--- src/rtl/stopwatch_ctrl_if.sv ---
// Raw push-button inputs and counter/display control outputs of the stopwatch sequencer.
// The host side (master) drives the buttons; the sequencer (slave) drives the controls.
interface stopwatch_ctrl_if;
    logic       start;
    logic       stop;
    logic       lap;
    logic       clear;
    logic       run;
    logic       tick;
    logic       clr;
    logic       cap;
    logic       freeze;
    logic [1:0] state;

    modport master (
        output start, stop, lap, clear,
        input  run, tick, clr, cap, freeze, state
    );

    modport slave (
        input  start, stop, lap, clear,
        output run, tick, clr, cap, freeze, state
    );
endinterface

--- src/rtl/stopwatch_ctrl.sv ---
// Stopwatch control sequencer: conditions four raw buttons into one-cycle events and
// runs the IDLE/RUN/PAUSE/LAP FSM that generates tick, clr, cap and freeze.
module stopwatch_ctrl #(
    parameter int unsigned TICK_DIV = 500000,
    parameter int unsigned DB_LEN   = 16
) (
    input  logic            clk,
    input  logic            reset_n,
    stopwatch_ctrl_if.slave sw
);

    localparam int unsigned      DIV_W    = $clog2(TICK_DIV);
    localparam int unsigned      DB_W     = $clog2(DB_LEN + 1);
    localparam logic [DIV_W-1:0] DIV_LAST = DIV_W'(TICK_DIV - 1);
    localparam logic [DB_W-1:0]  DB_LAST  = DB_W'(DB_LEN - 1);

    localparam int BTN_START = 0;
    localparam int BTN_STOP  = 1;
    localparam int BTN_LAP   = 2;
    localparam int BTN_CLEAR = 3;

    typedef enum logic [1:0] {
        S_IDLE  = 2'b00,
        S_RUN   = 2'b01,
        S_PAUSE = 2'b10,
        S_LAP   = 2'b11
    } state_e;

    typedef enum logic [2:0] {
        EV_NONE,
        EV_STOP,
        EV_START,
        EV_LAP,
        EV_CLEAR
    } evt_e;

    logic [3:0]      raw;
    logic [3:0]      sync1_q;
    logic [3:0]      sync2_q;
    logic [3:0]      db_q;
    logic [3:0]      db_d;
    logic [3:0]      db_dly_q;
    logic [3:0]      evt_q;
    logic [3:0]      evt_d;
    logic [DB_W-1:0] cnt_q [4];
    logic [DB_W-1:0] cnt_d [4];

    evt_e             top_evt;
    state_e           state_q;
    logic [DIV_W-1:0] div_q;
    logic             tick_q;
    logic             clr_q;
    logic             cap_q;

    assign raw = {sw.clear, sw.lap, sw.stop, sw.start};

    // NOTE: every variable gets a default at the top of an always_comb, so no path can leave one unassigned and infer a latch.
    always_comb begin
        db_d = db_q;
        for (int i = 0; i < 4; i++) begin
            cnt_d[i] = '0;
            if (sync2_q[i] != db_q[i]) begin
                if (cnt_q[i] == DB_LAST) begin
                    db_d[i] = ~db_q[i];
                end else begin
                    cnt_d[i] = cnt_q[i] + DB_W'(1);
                end
            end
        end
        evt_d = db_q & ~db_dly_q;
    end

    // NOTE: state is updated with non-blocking assignments so every register samples pre-edge values.
    always_ff @(posedge clk or negedge reset_n) begin
        if (!reset_n) begin
            sync1_q  <= '0;
            sync2_q  <= '0;
            db_q     <= '0;
            db_dly_q <= '0;
            evt_q    <= '0;
            // NOTE: the debounce counters are a small register array, not a RAM, so they are reset like any other flop.
            for (int i = 0; i < 4; i++) cnt_q[i] <= '0;
        end else begin
            sync1_q  <= raw;
            sync2_q  <= sync1_q;
            db_q     <= db_d;
            db_dly_q <= db_q;
            evt_q    <= evt_d;
            for (int i = 0; i < 4; i++) cnt_q[i] <= cnt_d[i];
        end
    end

    // Only the single highest-priority event is offered to the FSM; if illegal it is simply dropped.
    always_comb begin
        top_evt = EV_NONE;
        if (evt_q[BTN_STOP])       top_evt = EV_STOP;
        else if (evt_q[BTN_START]) top_evt = EV_START;
        else if (evt_q[BTN_LAP])   top_evt = EV_LAP;
        else if (evt_q[BTN_CLEAR]) top_evt = EV_CLEAR;
    end

    always_ff @(posedge clk or negedge reset_n) begin
        if (!reset_n) begin
            state_q <= S_IDLE;
            div_q   <= '0;
            tick_q  <= 1'b0;
            clr_q   <= 1'b0;
            cap_q   <= 1'b0;
        end else begin
            tick_q <= 1'b0;
            clr_q  <= 1'b0;
            cap_q  <= 1'b0;

            if (state_q == S_RUN || state_q == S_LAP) begin
                if (div_q == DIV_LAST) begin
                    div_q  <= '0;
                    tick_q <= 1'b1;
                end else begin
                    div_q <= div_q + DIV_W'(1);
                end
            end

            case (state_q)
                S_IDLE: begin
                    div_q <= '0;
                    if (top_evt == EV_START) begin
                        state_q <= S_RUN;
                    end else if (top_evt == EV_CLEAR) begin
                        clr_q <= 1'b1;
                    end
                end
                S_RUN: begin
                    if (top_evt == EV_STOP) begin
                        state_q <= S_PAUSE;
                    end else if (top_evt == EV_LAP) begin
                        state_q <= S_LAP;
                        cap_q   <= 1'b1;
                    end
                end
                S_LAP: begin
                    if (top_evt == EV_STOP) begin
                        state_q <= S_PAUSE;
                    end else if (top_evt == EV_LAP) begin
                        cap_q <= 1'b1;
                    end else if (top_evt == EV_CLEAR) begin
                        state_q <= S_RUN;
                    end
                end
                S_PAUSE: begin
                    // Divider holds here so resuming keeps the tick phase.
                    if (top_evt == EV_START) begin
                        state_q <= S_RUN;
                    end else if (top_evt == EV_CLEAR) begin
                        state_q <= S_IDLE;
                        clr_q   <= 1'b1;
                        div_q   <= '0;
                    end
                end
            endcase
        end
    end

    assign sw.run    = (state_q == S_RUN) || (state_q == S_LAP);
    assign sw.freeze = (state_q == S_LAP);
    assign sw.state  = state_q;
    assign sw.tick   = tick_q;
    assign sw.clr    = clr_q;
    assign sw.cap    = cap_q;

endmodule
--- src/flat_wrapper.sv ---
// flat-port wrapper written by rule: the top's interface ports become plain ports
module stopwatch_ctrl_flat 
#(
    parameter int unsigned TICK_DIV = 500000,
    parameter int unsigned DB_LEN   = 16
)
  (clk, reset_n, sw_start, sw_stop, sw_lap, sw_clear, sw_run, sw_tick, sw_clr, sw_cap, sw_freeze, sw_state);
  stopwatch_ctrl_if sw_i ();
  input  logic clk;
  input  logic reset_n;
  input wire logic [$bits(sw_i.start)-1:0] sw_start;
  input wire logic [$bits(sw_i.stop)-1:0] sw_stop;
  input wire logic [$bits(sw_i.lap)-1:0] sw_lap;
  input wire logic [$bits(sw_i.clear)-1:0] sw_clear;
  output wire logic [$bits(sw_i.run)-1:0] sw_run;
  output wire logic [$bits(sw_i.tick)-1:0] sw_tick;
  output wire logic [$bits(sw_i.clr)-1:0] sw_clr;
  output wire logic [$bits(sw_i.cap)-1:0] sw_cap;
  output wire logic [$bits(sw_i.freeze)-1:0] sw_freeze;
  output wire logic [$bits(sw_i.state)-1:0] sw_state;
  assign sw_i.start = sw_start;
  assign sw_i.stop = sw_stop;
  assign sw_i.lap = sw_lap;
  assign sw_i.clear = sw_clear;
  assign sw_run = sw_i.run;
  assign sw_tick = sw_i.tick;
  assign sw_clr = sw_i.clr;
  assign sw_cap = sw_i.cap;
  assign sw_freeze = sw_i.freeze;
  assign sw_state = sw_i.state;
  stopwatch_ctrl #(.TICK_DIV(TICK_DIV), .DB_LEN(DB_LEN)) u_core (.clk(clk), .reset_n(reset_n), .sw(sw_i));
endmodule
--- config.mk ---
export PLATFORM = asap7
export DESIGN_NAME = stopwatch_ctrl_flat
export DESIGN_NICKNAME = d
export VERILOG_FILES = /design/src/rtl/stopwatch_ctrl_if.sv /design/src/rtl/stopwatch_ctrl.sv /design/src/flat_wrapper.sv
export SDC_FILE = /design/constraint.sdc
export NUM_CORES = 1
export LEC_CHECK = 0
export ABC_CLOCK_PERIOD_IN_PS = 659
export BUFFER_PORTS_ARGS = -buffer_cell BUFx2_ASAP7_75t_R
export CAP_MARGIN = 20
export CORE_MARGIN = 1.5
export CORE_UTILIZATION = 55
export CORNER = WC
export DETAILED_ROUTE_END_ITERATION = 7
export PLACE_DENSITY = 0.83
export SETUP_SLACK_MARGIN = 5.0
export SYNTH_ARGS = -nofsm -noshare
export SYNTH_HDL_FRONTEND = slang
export SYNTH_SLANG_ARGS = --single-unit
--- constraint.sdc ---
# times in ps, capacitances in fF
create_clock -name clk -period 659 [get_ports clk]
set_input_delay 197.7 -clock clk [delete_from_list [all_inputs] [get_ports clk]]
set_output_delay 197.7 -clock clk [all_outputs]
set_load 1 [all_outputs]
==> summary.txt <==
max_cap viols: 0
Max Clock Freq: 1850 MHz
wire per inst: 1.471 µm
latest clock arrival within the worst-skew pair: 91 ps
io pins: 13
WL final: 559 µm
hold slack final: 62.97 ps
Critical Path Max Stage Delay: 152 ps
synthesized area: 41.67 µm²
clock buffer depth: 2
sequential-to-total area share from yosys stat: 0.5822
H-tree levels: 3
Die Ht: 11.70 µm
clock root buffer: BUFx2
CTS tree: done
Setup Viol. Count Final: 0
Port Buf Inserts: 12
clk sinks: 64
fin cells: 380
crit-path cells: INVx2, BUFx2
R2R setup slack: 178 ps
Area growth, synth to finish: 13.19%
fraction of layout instances using a drive strength above 1: 0.2610
remaining antenna violation count: 0
CTS Hold Bufs: 0
post-layout util: 0.6522
# Post-CTS Setup Buffers: 0
largest net degree at the start of global routing: 57
RePlAce Congestion: 0.5379
Post-Syn Instances: 244
CTS buffer count: 9
die width: 11.70 µm
yosys warns: 1
Remaining Overflow, GRT: 0
PostCTS Resize Cnt: 0
post-synthesis register bit count: 64
FP Rows: 31
Unique masters post-synth: 28
clk slew on worst S/H paths: 47 ps
Worst R2R End: u_core.div_q[8]
DRC viols: 0
Max Slew Vio Count: 0
slowest CP cell: DFFASRHQNx1
WHS Endpoint: u_core.sync2_q[0]
Startpoint Class: flip-flop
NumNets Final: 320
RR Startpoint: u_core.sw.state[0]
Die ar.: 137.0 µm²
Hold Path Class: flip-flop to flip-flop
Core Area: 72.32 µm²
worst endpoint data arrival time: 343 ps
Syn Area/Cell: 0.1708 µm²
vias in the first global route: 2289
Crit path required time: 461 ps
clk_skew: 10.00 ps
PwrDens: 2777 mW/mm²
Diodes inserted: 0
Placed Instances: 365
Max VDD drop: 0.9436 mV
Initial Util: 0.5762
Fin Setup TNS: 0 ps
Worst-Margin Slew: 264.7 ps
Via density: 6.134
total track usage: 0.05426
fin crit share: 0.8203
vias post-DR: 2331
critical path peak fanout: 9
outcome: complete, no violations
Min-Delay Path Depth: 1
min-delay src: u_core.sync1_q[0]
kind of critical path: flip-flop to output pin
worst reg-to-reg path cell count: 4
Leak: 426.2 nW
first-pass GRT wire length: 1.008 mm
Final Critical Period: 540.6 ps
initial DRC count: 52
DRT Pass-1 Iters: 4
Hold Vio Cnt, Final: 0
DP Wirelength: 389.9 µm
unrepaired setup endpoints after global routing: false
Crit. End Element: output pin
Rel. slew slack: 0.1727
[per-layer routing]
metal  part of all wire  wire, µm  vias up  track usage
M7                    0         0        -            0
M6                    0         0        0            0
M5                0.021        12        0      0.01628
M4                0.068        38       14      0.01783
M3                 0.51       285      106       0.1088
M2                 0.40       222     1321       0.1229
M1                    -         -      890            -
[critical path, delay by kind of cell, from the launching register on]
family / cells / cell delay, ps
flip-flops: 1 / 152
buffers and inverters: 2 / 99
[cells in the final DEF (no fill, tap or decap), drive strengths merged, types with 11 or more instances in the layout]
cell,netlist,final
OAI21,11,11
NAND2,11,11
OR3,12,12
OR4,13,13
OA211,12,12
TIEHI,1,64
DFFASRHQN,64,64
BUF,18,28
XOR2,13,13
AND3,14,14
AND2,13,13
INV,25,26
[sequential cells by signal (all words and copies together), names as in the netlist]
name	count
u_core.cnt_q	20
u_core.db_dly_q	4
u_core.db_q	4
u_core.div_q	19
u_core.evt_q	4
u_core.sw.cap	1
u_core.sw.clr	1
u_core.sw.state	2
u_core.sw.tick	1
u_core.sync1_q	4
u_core.sync2_q	4
[where the power goes]
group / internal (mW) / switching, mW / total [mW]
combinational: 0.00378 / 0.00580 / 0.00986
clock: 0.0330 / 0.0295 / 0.0625
sequential: 0.0559 / 0.00254 / 0.0586
[Yosys cell counts (all sizes together)]
master,number,area (µm²)
TIEHI,1,0.04374
OA211,12,1.400
AND2,13,1.137
OR5,5,0.5978
XNOR2,1,0.1604
AND3,14,1.225
XOR2,13,2.085
OAI21,11,1.283
OA21,9,0.9185
OR2,2,0.2041
OR4,13,1.341
DFFASRHQN,64,24.26
OR3,12,1.050
BUF,18,1.764
NAND2,11,0.9623
AND4,1,0.1021
AOI21,5,0.5832
NOR2,10,0.8748
OA31,1,0.2187
INV,25,1.108
AO21,2,0.1750
AOI211,1,0.1750
[stage by stage]
step	total power, mW	worst slack, ps	instance area (µm²)
after CTS	0.1317	116.4	47.17
after floorplan	0.06753	220.6	44.43
after global routing	0.1357	100.3	47.17
after global placement	0.06986	193.7	45.50
after detailed placement	0.07013	188.0	45.50
final	0.1310	118.4	47.17
[logic make-up after synthesis]
group | share of synthesized area
other | 0.001050
AO/OA/AOI/OAI | 0.1141
flip-flops | 0.5822
XOR/XNOR | 0.05388
AND/OR/NAND/NOR | 0.1798
buffers and inverters | 0.06893
[worst max-delay path by stage]
| stage | startpoint | to | slack [ps] | depth (start not counted) |
|---|---|---|---|---|
| 2_1_floorplan | u_core.div_q[4] | u_core.div_q[18] | 221 | 5 |
| 3_5_place_dp | u_core.sw.state[0] | u_core.div_q[8] | 188 | 4 |
| 3_3_place_gp | u_core.sw.state[0] | u_core.div_q[8] | 194 | 4 |
| 4_1_cts | u_core.sw.state[0] | sw_state[0] | 116 | 2 |
| 5_1_grt | u_core.sw.state[0] | sw_state[0] | 100 | 2 |
| 6_report | u_core.sw.state[0] | sw_state[0] | 118 | 2 |
[cell type report]
type | instances | area (µm²)
multi-input combinational | 136 | 14.49
sequential | 64 | 24.26
tie | 64 | 2.799
tap | 62 | 1.808
clock buffer | 14 | 1.589
clock inverter | 1 | 0.07290
fill | 348 | 25.15
inverter | 25 | 1.108
timing repair buffer | 14 | 1.035
No activity file was read; power rests on OpenSTA's default activity.
